==> src/rtl/fpf_decoder_03_if.sv <==
// Valid/ready bus bundle for the 3-wire FPF decoder: codeword stream in,
// decoded value stream out.
interface fpf_decoder_03_if #(
    parameter int unsigned FBLEN = 3
);
    logic [2:0]       codein;
    logic             codein_valid;
    logic             codein_ready;
    logic [FBLEN-1:0] dataout;
    logic             dataout_valid;
    logic             dataout_ready;
    logic             code_err;

    modport master (
        output codein, codein_valid, dataout_ready,
        input  codein_ready, dataout, dataout_valid, code_err
    );

    modport slave (
        input  codein, codein_valid, dataout_ready,
        output codein_ready, dataout, dataout_valid, code_err
    );
endinterface

==> src/rtl/fpf_decoder_03.sv <==
// Receive-side FPF (Fibonacci) codeword decoder: two-stage valid/ready pipeline
// with forbidden-pattern detection and saturating error statistics.
module fpf_decoder_03 #(
    parameter int unsigned CNT_W         = 8,
    parameter bit          FLAG_NONCANON = 1'b1
) (
    input  logic             clock,
    input  logic             reset,
    fpf_decoder_03_if.slave  bus,
    output logic             err_sticky,
    output logic [CNT_W-1:0] err_count,
    input  logic             err_clear
);
    localparam int unsigned FBLEN03 = 3;
    // Fibonacci weights for bit 0, 1, 2.
    localparam logic [FBLEN03-1:0] FNS01 = FBLEN03'(1);
    localparam logic [FBLEN03-1:0] FNS02 = FBLEN03'(1);
    localparam logic [FBLEN03-1:0] FNS03 = FBLEN03'(2);

    logic [2:0]         s1_code;
    logic               s1_v;
    logic [FBLEN03-1:0] data_q;
    logic               err_q;
    logic               valid_q;

    logic               out_xfer;
    logic               s2_load;
    logic               in_xfer;
    logic               err_evt;
    logic [FBLEN03-1:0] dec;
    logic               dec_err;

    always_comb begin
        out_xfer         = valid_q & bus.dataout_ready;
        s2_load          = s1_v & (~valid_q | bus.dataout_ready);
        bus.codein_ready = ~s1_v | s2_load;
        in_xfer          = bus.codein_valid & bus.codein_ready;
        err_evt          = out_xfer & err_q;
    end

    always_comb begin
        dec = (s1_code[2] ? FNS03 : '0)
            + (s1_code[1] ? FNS02 : '0)
            + (s1_code[0] ? FNS01 : '0);
        dec_err = (s1_code == 3'b010) | (s1_code == 3'b101)
                | (FLAG_NONCANON & (s1_code == 3'b100));
    end

    always_ff @(posedge clock or posedge reset) begin
        if (reset) begin
            s1_code <= '0;
            s1_v    <= 1'b0;
        end else if (in_xfer) begin
            s1_code <= bus.codein;
            s1_v    <= 1'b1;
        end else if (s2_load) begin
            s1_v    <= 1'b0;
        end
    end

    always_ff @(posedge clock or posedge reset) begin
        if (reset) begin
            data_q  <= '0;
            err_q   <= 1'b0;
            valid_q <= 1'b0;
        end else if (s2_load) begin
            data_q  <= dec;
            err_q   <= dec_err;
            valid_q <= 1'b1;
        end else if (out_xfer) begin
            valid_q <= 1'b0;
        end
    end

    // A clear coinciding with an error transfer still counts that error.
    always_ff @(posedge clock or posedge reset) begin
        if (reset) begin
            err_sticky <= 1'b0;
            err_count  <= '0;
        end else if (err_clear) begin
            err_sticky <= err_evt;
            err_count  <= err_evt ? CNT_W'(1) : '0;
        end else if (err_evt) begin
            err_sticky <= 1'b1;
            if (err_count != '1) begin
                err_count <= err_count + CNT_W'(1);
            end
        end
    end

    assign bus.dataout       = data_q;
    assign bus.code_err      = err_q;
    assign bus.dataout_valid = valid_q;
endmodule

==> src/flat_wrapper.sv <==
// flat-port wrapper written by rule: the top's interface ports become plain ports
module fpf_decoder_03_flat 
#(
    parameter int unsigned CNT_W         = 8,
    parameter bit          FLAG_NONCANON = 1'b1
)
  (clock, reset, err_sticky, err_count, err_clear, bus_codein, bus_codein_valid, bus_dataout_ready, bus_codein_ready, bus_dataout, bus_dataout_valid, bus_code_err);
  fpf_decoder_03_if bus_i ();
  input  logic clock;
  input  logic reset;
  output logic err_sticky;
  output logic [CNT_W-1:0] err_count;
  input  logic err_clear;
  input wire logic [$bits(bus_i.codein)-1:0] bus_codein;
  input wire logic [$bits(bus_i.codein_valid)-1:0] bus_codein_valid;
  input wire logic [$bits(bus_i.dataout_ready)-1:0] bus_dataout_ready;
  output wire logic [$bits(bus_i.codein_ready)-1:0] bus_codein_ready;
  output wire logic [$bits(bus_i.dataout)-1:0] bus_dataout;
  output wire logic [$bits(bus_i.dataout_valid)-1:0] bus_dataout_valid;
  output wire logic [$bits(bus_i.code_err)-1:0] bus_code_err;
  assign bus_i.codein = bus_codein;
  assign bus_i.codein_valid = bus_codein_valid;
  assign bus_i.dataout_ready = bus_dataout_ready;
  assign bus_codein_ready = bus_i.codein_ready;
  assign bus_dataout = bus_i.dataout;
  assign bus_dataout_valid = bus_i.dataout_valid;
  assign bus_code_err = bus_i.code_err;
  fpf_decoder_03 #(.CNT_W(CNT_W), .FLAG_NONCANON(FLAG_NONCANON)) u_core (.clock(clock), .reset(reset), .bus(bus_i), .err_sticky(err_sticky), .err_count(err_count), .err_clear(err_clear));
endmodule
==> config.mk <==
export PLATFORM = ihp-sg13g2
export DESIGN_NAME = fpf_decoder_03_flat
export DESIGN_NICKNAME = d
export VERILOG_FILES = /design/src/rtl/fpf_decoder_03_if.sv /design/src/rtl/fpf_decoder_03.sv /design/src/flat_wrapper.sv
export SDC_FILE = /design/constraint.sdc
export NUM_CORES = 1
export LEC_CHECK = 0
export BUFFER_PORTS_ARGS = -buffer_cell sg13g2_buf_2
export CELL_PAD_IN_SITES_DETAIL_PLACEMENT = 0
export CELL_PAD_IN_SITES_GLOBAL_PLACEMENT = 2
export CORE_MARGIN = 25
export CORE_UTILIZATION = 35
export CTS_CLUSTER_DIAMETER = 120
export DETAILED_ROUTE_END_ITERATION = 16
export GPL_ROUTABILITY_DRIVEN = 0
export PLACE_DENSITY_LB_ADDON = 0.1
export SLEW_MARGIN = 25
export SYNTH_ARGS = -nofsm -noshare
export SYNTH_HDL_FRONTEND = slang
export SYNTH_SLANG_ARGS = --single-unit
==> constraint.sdc <==
create_clock -name clock -period 1.16 [get_ports clock]
set_input_delay 0.174 -clock clock [delete_from_list [all_inputs] [get_ports clock]]
set_output_delay 0.174 -clock clock [all_outputs]
set_load 0.01 [all_outputs]
-- After elaboration in Yosys (flattened, before gate mapping)
Index checks and enable logic that the tools add are counted.
Widths: inputs -> output; s select.
- flip-flop bits (word level): 18
- bits of input ports: 8
- output and inout bits: 15
- logic and storage cells: 42
- add/sub/neg operators: 3
- eq/ne operators: 4
- mux-type cells: 13
- bitwise operators: 10
- reductions and logical operators: 5
- operator list (kind ; count):
    $mux 8 ; 3
    $mux 1 ; 9
    $add 8x1->8 const B ; 1
    $ne 8x8->1 const B ; 1
    $reduce_bool 2->1 ; 4
    $add 3x3->3 ; 2
    $eq 3x3->1 const B ; 2
    $and 1x1->1 ; 4
    $or 1x1->1 ; 4
    $eq 3x2->1 const B ; 1
    $mux 2 ; 1
    $not 1->1 ; 2
    $reduce_and 2->1 ; 1

-- Depth between registers and ports, before layout
Gate-level depths: netlist of run 1.
- depth in word-level cells: 6
- depth in mapped cells: 4
- depth with buffers taken out: 3

-- Least setup slack after synthesis of run 1
No wires, ideal clock.
- path kind: register -> register
- start point: register u_core.err_count[1]
- end point: register u_core.err_count[6]
- setup time: 0.139 ns
- arrival: 0.786 ns
- data required time: 1.021 ns
- setup slack: 0.236 ns
- cell stages (with the launch flop): 5
- buffers on the path: 1
- clock period less this slack: 0.924 ns
- cells stage by stage: dfrbpq_1 -> and4_1 -> buf_8 -> nand4_1 -> a221oi_1
- longest elaborated chain between the ends: 4
- elaborated cells between the ends (all ways): 7
- those cells by class: add/sub (1); eq/ne (1); mux (3); reduce/logical (2)
- ends and longest elaborated chain (what ; RTL line ; RTL):
    from (decl) ; fpf_decoder_03.sv:11 ; output logic [CNT_W-1:0] err_count,
    from (signal assigned) ; fpf_decoder_03.sv:82 ; err_count <= err_evt ? CNT_W'(1) : '0;
    from (signal assigned) ; fpf_decoder_03.sv:86 ; err_count <= err_count + CNT_W'(1);
    $add 8x1->8 ; fpf_decoder_03.sv:86 ;
    $mux 8 ; fpf_decoder_03.sv:85 ; if (err_count != '1) begin
    $mux 8 ; fpf_decoder_03.sv:83 ; end else if (err_evt) begin
    $mux 8 ; fpf_decoder_03.sv:80 ; end else if (err_clear) begin
Parallel ways exist; a longest one is shown, timed or not. The select of a mux whose other input is x is not followed.
A chain may end at the register's enable or synchronous reset.

-- Final worst setup path of run 1
Same ends and word-level chain as after synthesis.

==> run metrics, run 1 <==
most area-hungry cell type in the Yosys netlist sg13g2_dfrbpq_1; Avg WL per Cell 25.8 um; dominant cells by area after synthesis sg13g2_dfrbpq_1, sg13g2_mux2_1, sg13g2_a21oi_1; Num CTS Buffers 5; result of the run complete, no violations; final-layout fill cell count between 200 and 300; initial standard-cell utilization of the core 37.0%; number of placed cells counting well taps between 100 and 150; final period utilization 84.2%; largest net degree at the start of global routing 9; layout cell share with drive strength beyond 1 26.1%; vias per cell ~6.0; crit path time final 0.977 ns; number of setup violations in the final report 0; Req. time, crit path 1.22 ns; setup clock skew after layout about 0.0019 ns; pre-CTS setup slack 0.194 ns; total area of multi-input combinational cells about 620 um^2; achievable frequency approximately 1.0 GHz; clock tree from TritonCTS done; post-CTS setup repair buffer count 0; tapcell count 0; number of top-level design ports 23; final core occ between 40% and 50%; startpoint types flip-flop; Skew-Pair Late Insertion Delay ~0.19 ns; overall routed net length around 2900 um; Mapped Nets 90; chip height between 100 and 150 um; Gate Count Post-Synth 82; Std-Cell Core Area ~4300 um^2; commonest cells after routing, fill and taps aside sg13g2_buf_2, sg13g2_dfrbpq_1, sg13g2_inv_1, sg13g2_nand2_1; worst-margin pin slew roughly 0.21 ns; count of hold buffers inserted by post-cts repair 0; Inserted Diodes 0; fin. max-slew vios 0; Worst Setup Path Type flip-flop to flip-flop; initial antenna violation count 0; most frequent standard cell in the layout excluding fill and tap cells sg13g2_buf_2; total negative slack 0 ns; setup repair after global routing missed its margin no; non-filler cells, final roughly 110; residual DRC count 0; Yosys warning count 1; static leakage between 150 and 200 nW; per-instance average area after synthesis around 19 um^2; largest stage delay on the critical path between 0.2 and 0.3 ns; area of the die between 10000 and 15000 um^2; Crit-path slowest cell sg13g2_and4_1; power per cell area around 770 nW/um^2; chain of cells forming the critical path and4_1, nand4_1, a221oi_1; number of port buffers 22; biggest fanout along the worst timing path 7; normalized max-slew margin 91.6%; Horiz. Die Dim about 120 um; element type at the critical path end flip-flop; number of vias in the routed layout ~660; Final ANT Viol Nets 0; share of the synthesized area in the top cell type 55.9%; number of gates resized after CTS 0; num rows 17; arrival time of the worst setup path approximately 1.0 ns; detailed router's first-iteration violation count 37; number of detailed-route iterations in the first pass 4; pins over their fanout limit 0; VDD IR-drop max 4610 uV; storage element area about 880 um^2; clock tree root driver cell sg13g2_buf_2; global route total overflow 0; post-layout net count around 120; post-synthesis instance area between 1500 and 2000 um^2; clock-pin slew on the worst setup and hold paths around 0.060 ns; number of global-route vias before repair about 700; wire length of the first global-routing pass ~4300 um; clk sink count 18; Min-Delay Path Class primary input to flip-flop; final critical-path setup slack roughly 0.18 ns; number of unique standard cell types used by synthesis 23; count of max-cap constraint violations 0; final hold violation count 0; dpl hpwl between 2000 and 2500 um; leading register cell type out of synthesis sg13g2_dfrbpq_1; total routing usage reported by global routing a little over 3%; number of buffers on the longest clock path 2; layout overhead on the synthesized area 15.0%; post-synthesis register bit count 18; sequential-to-total area share from yosys stat 55.9%; number of H-tree levels 2
==> path summary, 6_finish.rpt <==
path	start	to	slack, ns	cells after the start
setup / recovery	u_core.err_count[1]	u_core.err_count[6]	0.18	3
setup reg to reg	u_core.err_count[1]	u_core.err_count[6]	0.18	3
max in group asynchronous	reset	u_core.err_count[2]	0.62	3
min in group asynchronous	reset	u_core.bus.dataout[0]	0.35	2
hold reg to reg	u_core.s1_v	u_core.bus.dataout_valid	0.31	1
hold / removal	bus_codein_valid	u_core.s1_v	0.14	2
==> synthesized netlist by cell type (2+ instances only) <==
| cell type | number |
|---|---|
| sg13g2_a21oi_1 | 7 |
| sg13g2_a221oi_1 | 3 |
| sg13g2_and2_1 | 2 |
| sg13g2_and3_1 | 2 |
| sg13g2_and4_1 | 4 |
| sg13g2_dfrbpq_1 | 18 |
| sg13g2_inv_1 | 6 |
| sg13g2_mux2_1 | 7 |
| sg13g2_nand2_1 | 8 |
| sg13g2_nand2b_1 | 5 |
| sg13g2_nand3_1 | 3 |
| sg13g2_nand4_1 | 2 |
| sg13g2_nor3_1 | 3 |
| sg13g2_o21ai_1 | 3 |
==> final cells by class <==
class / count / share of cell area [%]
sequential: 18 / 48.6
inverter: 6 / 1.80
timing repair buffer: 24 / 12.0
multi-input combinational: 56 / 34.4
clock buffer: 5 / 2.50
clock inverter: 2 / 0.601
==> sequential cells by signal, indices dropped and copies added (netlist names) <==
name	count
u_core.err_count	8
u_core.s1_code	3
u_core.err_sticky	1
u_core.s1_v	1
u_core.bus.code_err	1
u_core.bus.dataout_valid	1
u_core.bus.dataout	3
==> critical path, delay by kind of cell, from the launching register on <==
family / cells / cell delay, ns
AND/OR/NAND/NOR: 2 / 0.43
AO/OA/AOI/OAI: 1 / 0.16
flip-flops: 1 / 0.25
==> per-layer routing <==
metal,vias up,wire length (um),part of all wire [%],track usage (%)
Metal1,366,-,-,-
Metal2,288,1630,57,7.95
Metal3,9,1170,41,4.69
Metal4,0,65,2.3,0
Metal5,-,0,0,0
==> per-stage QoR <==
stage	hold WS [ns]	cell area, um^2	total power, mW
finish	0.141	1810	1.39
global route	0.125	1810	1.46
CTS	0.129	1810	1.41
detailed placement	0.285	1760	1.19
global placement	0.282	1760	1.19
floorplan	0.230	1580	1.10
==> kinds of logic (layout without fill, tap and decap cells) <==
family | count (synthesis) | in the layout | synth area share, %
buf+inv | 8 | 37 | 4.49
flops | 18 | 18 | 55.9
xor+xnor | 2 | 2 | 1.84
compound gates | 14 | 14 | 9.32
simple gates | 33 | 33 | 20.4
mux | 7 | 7 | 8.06
==> report_power, final <==
part	switching, mW	internal (mW)
clock	0.138	0.0908
combinational	0.0807	0.104
sequential	0.0451	0.936
(Power assumes the default switching activity.)
==> run 2: changes to the inputs <==
- CORE_UTILIZATION: 35 -> 32
- clock period: 1.16 -> 0.83 ns (I/O delays scaled with it)
==> run metrics, run 2 (synthesis gave the netlist of run 1 again) <==
worst slack on hold paths 0.106 ns (-0.0353 ns); layout cell share with drive strength beyond 1 31.4% (+5.3 points); Num CTS Buffers 5 (unchanged); internal power 1.74 mW (+54%); normalized max-slew margin 93.3% (+1.6 points); Skew-Pair Late Insertion Delay 0.19 ns (about the same); final critical-path setup slack -0.0382 ns (-0.221 ns); NetSw 407 uW (+55%); number of port buffers 22 (unchanged); pins over their fanout limit 0 (unchanged); violated checks negative setup slack; number of detailed-route iterations in the first pass 4 (unchanged); tapcell count 0 (unchanged); element type at the critical path end flip-flop; Placement Cell Area 1930 um^2 (+10%); largest net degree at the start of global routing 9 (unchanged); Horiz. Die Dim 120 um (+2.6%); largest stage delay on the critical path 0.19 ns (-0.07 ns); result of the run finished, violations left; final period utilization 105% (+20 points); number of setup violations in the final report 5 (+5); dpl hpwl 2580 um (+14%); length of routed wiring on Metal2 1720 um (+5.9%); static leakage 175 nW (+11%); most frequent standard cell in the layout excluding fill and tap cells sg13g2_buf_2; Worst Setup Path Type flip-flop to flip-flop; chip height 120 um (+2.6%); amount of wire on Metal4 after detailed routing 11 um (-83%); switching power as a share of total power 18.9% (+0.035 points); chain of cells forming the critical path and4_1, buf_2, nand3_1, a221oi_1; setup clock skew after layout 0.00383 ns (+0.00194 ns); number of global-route vias before repair 845 (+21%); area of the die 14400 um^2 (+5.3%); Min-Delay Path Class primary input to flip-flop; detailed router's first-iteration violation count 52 (+41%); final hold violation count 0 (unchanged); count of hold buffers inserted by post-cts repair 0 (unchanged); number of top-level design ports 23 (unchanged); Std-Cell Core Area 4740 um^2 (+11%); initial antenna violation count 0 (unchanged); Req. time, crit path 0.88 ns (-0.34 ns); count of max-cap constraint violations 0 (unchanged); number of vias in the routed layout 782 (+18%); fin. max-slew vios 0 (unchanged); summed area of non-filler cells in the final layout 2100 um^2 (+16%); clock tree root driver cell sg13g2_buf_4; crit path time final 0.868 ns (-0.109 ns); Final ANT Viol Nets 0 (unchanged); part of the power in combinational logic 15.9% (+2.7 points); worst-margin pin slew 0.169 ns (-0.0410 ns); startpoint types flip-flop; clock tree from TritonCTS done; setup repair after global routing missed its margin yes; commonest cells after routing, fill and taps aside sg13g2_buf_2, sg13g2_buf_1, sg13g2_dfrbpq_1, sg13g2_inv_1; fraction of power consumed by sequential logic 63.7% (-6.7 points); layout overhead on the synthesized area 33.3%; clock-pin slew on the worst setup and hold paths 0.04 ns (-0.02 ns); VDD IR-drop max 4290 uV (-7.0%); number of buffers on the longest clock path 2 (unchanged); vias per cell 5.71 (-4.4%); clk sink count 18 (unchanged); biggest fanout along the worst timing path 3 (-4); family with the most delay on the worst path simple AND/OR/NAND/NOR gates; post-layout net count 145 (+22%); Avg WL per Cell 24.4 um (-5.4%); initial standard-cell utilization of the core 33.3% (-3.7 points); max reg flops 8 (unchanged); global route total overflow 0 (unchanged); arrival time of the worst setup path 0.92 ns (-0.11 ns); Crit-path slowest cell sg13g2_dfrbpq_2; power per cell area 1020 nW/um^2 (+33%); Metal3 layer wire length in the routed design 1610 um (+37%); Critical path buffers and inverters 1 (+1); overall routed net length 3340 um (+17%); residual DRC count 0 (unchanged); achievable frequency 1.15 GHz (+13%); wire length of the first global-routing pass 5360 um (+23%); num rows 18 (+1); number of H-tree levels 2 (unchanged); total routing usage reported by global routing 3.52% (+0.45 points); Clk network pwr share 20.4% (+4.0 points); register bank with the most flops u_core.err_count; Inserted Diodes 0 (unchanged)
## run 2: changes by cell type in the layout (fill, tap and decap cells not counted), sizes merged
cell / change
buf: +26
## run 2: power groups by stage
stage,sequential (mW),clock (mW),combinational (mW)
2_1_floorplan,1.40,0,0.138
3_3_place_gp,1.38,0,0.326
3_5_place_dp,1.38,0,0.325
4_1_cts,1.37,0.445,0.347
5_1_grt,1.38,0.486,0.383
6_report,1.37,0.439,0.342
## run 2: layer usage
metal	vias up	GRT usage [%]	part of all wire (%)
Metal2	362	8.52	52
Metal3	4	5.85	48
Metal5	-	0	0
Metal4	0	0	0.33
Metal1	416	-	-
## run 2: worst paths after layout
path                                      from                  endpoint  slack (ns)  cells after the start
hold reg to reg                    u_core.s1_v  u_core.bus.dataout_valid        0.29                      1
setup / recovery           u_core.err_count[2]       u_core.err_count[5]       -0.04                      4
setup reg to reg           u_core.err_count[2]       u_core.err_count[5]       -0.04                      4
min in group asynchronous                reset         u_core.s1_code[2]        0.27                      2
hold / removal                bus_codein_valid               u_core.s1_v        0.11                      2
max in group asynchronous                reset     u_core.bus.dataout[1]        0.44                      3
## run 2: worst reg2reg max path, stage delays in order (launching register included)
cell and delay [ns]:
sg13g2_dfrbpq_2 0.19, sg13g2_and4_1 0.19, sg13g2_buf_2 0.10, sg13g2_nand3_1 0.08
sg13g2_a221oi_1 0.16
## run 2: area by class of cell
type / instances / area, um^2
fill: 297 / 2630
multi-input combinational: 56 / 633
inverter: 6 / 32.7
clock buffer: 5 / 72.6
sequential: 18 / 893
clock inverter: 2 / 10.9
timing repair buffer: 50 / 459
## run 2: timing repair
item                                    CTS  global route
gates resized for setup                   6             3
pin swaps                                 3             5
setup buffers                             5             3
endpoints found under the setup margin    5            11
## run 2: stage by stage
step	setup WS, ns	util (%)	power (mW)	cells	setup TNS, ns
floorplan	-0.0384	-	1.54	82	-0.0384
global placement	-0.000674	40.8	1.70	123	-0.000674
detailed placement	-0.0398	40.8	1.71	123	-0.0571
CTS	-0.0408	43.9	2.16	135	-0.0913
global route	-0.107	44.4	2.25	137	-0.683
finish	-0.0382	44.4	2.15	137	-0.126
==> run 3: changes to the inputs <==
==> constraint.sdc (replaced) <==
create_clock -name clock -period 0.83 [get_ports clock]
set_input_delay 0.1245 -clock clock [delete_from_list [all_inputs] [get_ports clock]]
set_output_delay 0.1245 -clock clock [all_outputs]
set_load 0.1 [all_outputs]
==> run metrics, run 3 (synthesis gave the netlist of run 1 again) <==
detailed router's first-iteration violation count 34 (-35%); number of global-route vias before repair 792 (-6.3%); number of top-level design ports 23 (unchanged); clk sink count 18 (unchanged); wire length of the first global-routing pass 5180 um (-3.4%); clock tree from TritonCTS done; Worst Setup Path Type flip-flop to primary output; arrival time of the worst setup path 0.75 ns (-0.17 ns); static leakage 171 nW (-2.6%); Min-Delay Path Class primary input to flip-flop; final period utilization 105% (+0.88 points); Std-Cell Core Area 4740 um^2 (unchanged); setup clock skew after layout 0.00440 ns (+0.000574 ns); commonest cells after routing, fill and taps aside sg13g2_buf_2, sg13g2_buf_1, sg13g2_dfrbpq_2; number of setup violations in the final report 10 (+5); Metal3 layer wire length in the routed design 1370 um (-15%); vias per cell 5.65 (-0.93%); chip height 120 um (unchanged); worst-margin pin slew 0.215 ns (+0.0466 ns); tapcell count 0 (unchanged); largest net degree at the start of global routing 8 (-1); Skew-Pair Late Insertion Delay 0.19 ns (about the same); pins over their fanout limit 0 (unchanged); achievable frequency 1.14 GHz (-0.84%); Placement Cell Area 1920 um^2 (-0.94%); biggest fanout along the worst timing path 3 (unchanged); count of max-cap constraint violations 0 (unchanged); power per cell area 1120 nW/um^2 (+9.0%); layout cell share with drive strength beyond 1 39.6% (+8.2 points); overall power 2.50 mW (+16%); area of the die 14400 um^2 (unchanged); Inserted Diodes 0 (unchanged); clock-pin slew on the worst setup and hold paths 0.04 ns (about the same); Req. time, crit path 0.71 ns (-0.17 ns); summed area of non-filler cells in the final layout 2240 um^2 (+6.8%); max reg flops 8 (unchanged); total routing usage reported by global routing 3.47% (-0.050 points); register bank with the most flops u_core.err_count; normalized max-slew margin 91.4% (-1.9 points); most frequent standard cell in the layout excluding fill and tap cells sg13g2_buf_2; length of routed wiring on Metal2 1910 um (+11%); dpl hpwl 2520 um (-2.5%); crit path time final 0.876 ns (+0.00732 ns); startpoint types flip-flop; number of buffers on the longest clock path 2 (unchanged); fin. max-slew vios 0 (unchanged); layout overhead on the synthesized area 42.3%; num rows 18 (unchanged); final critical-path setup slack -0.0456 ns (-0.00732 ns); result of the run finished, violations left; number of detailed-route iterations in the first pass 4 (unchanged); number of H-tree levels 2 (unchanged); post-layout net count 146 (+0.69%); final hold violation count 0 (unchanged); initial antenna violation count 0 (unchanged); residual DRC count 0 (unchanged); overall routed net length 3350 um (+0.27%); amount of wire on Metal4 after detailed routing 71 um (+550%); violated checks negative setup slack; element type at the critical path end primary output; Final ANT Viol Nets 0 (unchanged); clock tree root driver cell sg13g2_buf_4; Horiz. Die Dim 120 um (unchanged); number of vias in the routed layout 786 (+0.51%); VDD IR-drop max 6980 uV (+63%); setup repair after global routing missed its margin yes; initial standard-cell utilization of the core 33.3% (unchanged); number of port buffers 22 (unchanged); Avg WL per Cell 24.1 um (-1.2%); Num CTS Buffers 5 (unchanged); global route total overflow 0 (unchanged)
run 3: where the power goes:
| part | internal [mW] | switching, mW | total, mW |
|---|---|---|---|
| Clock | 0.242 | 0.211 | 0.453 |
| Combinational | 0.220 | 0.453 | 0.673 |
| Sequential | 1.32 | 0.0548 | 1.38 |
| Total | 1.78 | 0.719 | 2.50 |
run 3: worst max-delay path: stages (launching register included):
cell	delay, ns
sg13g2_dfrbpq_2	0.19
sg13g2_buf_2	0.08
sg13g2_nand3b_1	0.14
sg13g2_buf_8	0.15
run 3: final cells by class:
cell class / instances / area, um^2
multi-input combinational: 56 / 660
sequential: 18 / 900
inverter: 6 / 32.7
clock inverter: 2 / 10.9
clock buffer: 6 / 79.8
fill: 282 / 2490
timing repair buffer: 51 / 561
run 3: final timing paths:
path	start	end	slack, ns	cells after the start
setup reg to reg	u_core.err_count[0]	u_core.err_count[2]	-0.04	4
max in group asynchronous	reset	u_core.s1_code[2]	0.40	3
setup / recovery	u_core.bus.dataout_valid	bus_codein_ready	-0.05	3
hold reg to reg	u_core.s1_v	u_core.bus.dataout_valid	0.31	1
min in group asynchronous	reset	u_core.err_count[5]	0.25	2
hold / removal	bus_codein_valid	u_core.s1_v	0.10	2
run 3: per-stage QoR:
stage | hold WS [ns] | worst slack (ns) | cells | util [%] | setup TNS [ns]
floorplan | 0.180 | -0.763 | 82 | - | -4.19
global placement | 0.288 | -0.000639 | 120 | 40.5 | -0.000639
detailed placement | 0.294 | -0.0133 | 120 | 40.5 | -0.0133
CTS | 0.0983 | -0.0454 | 135 | 45.6 | -0.145
global route | 0.0945 | -0.105 | 139 | 47.4 | -0.924
finish | 0.103 | -0.0456 | 139 | 47.4 | -0.223
run 3: layer usage:
layer   track usage, %  share of wire, %
Metal2            9.57                57
Metal3            4.87                41
Metal4               0               2.1
Metal5               0                 0
run 3: what timing repair did:
item / CTS / global route
setup buffers: 7 / 4
resized for setup: 16 / 12
pin swaps: 3 / 2
hold buffers: 0 / 0
setup endpoints to repair: 10 / 23
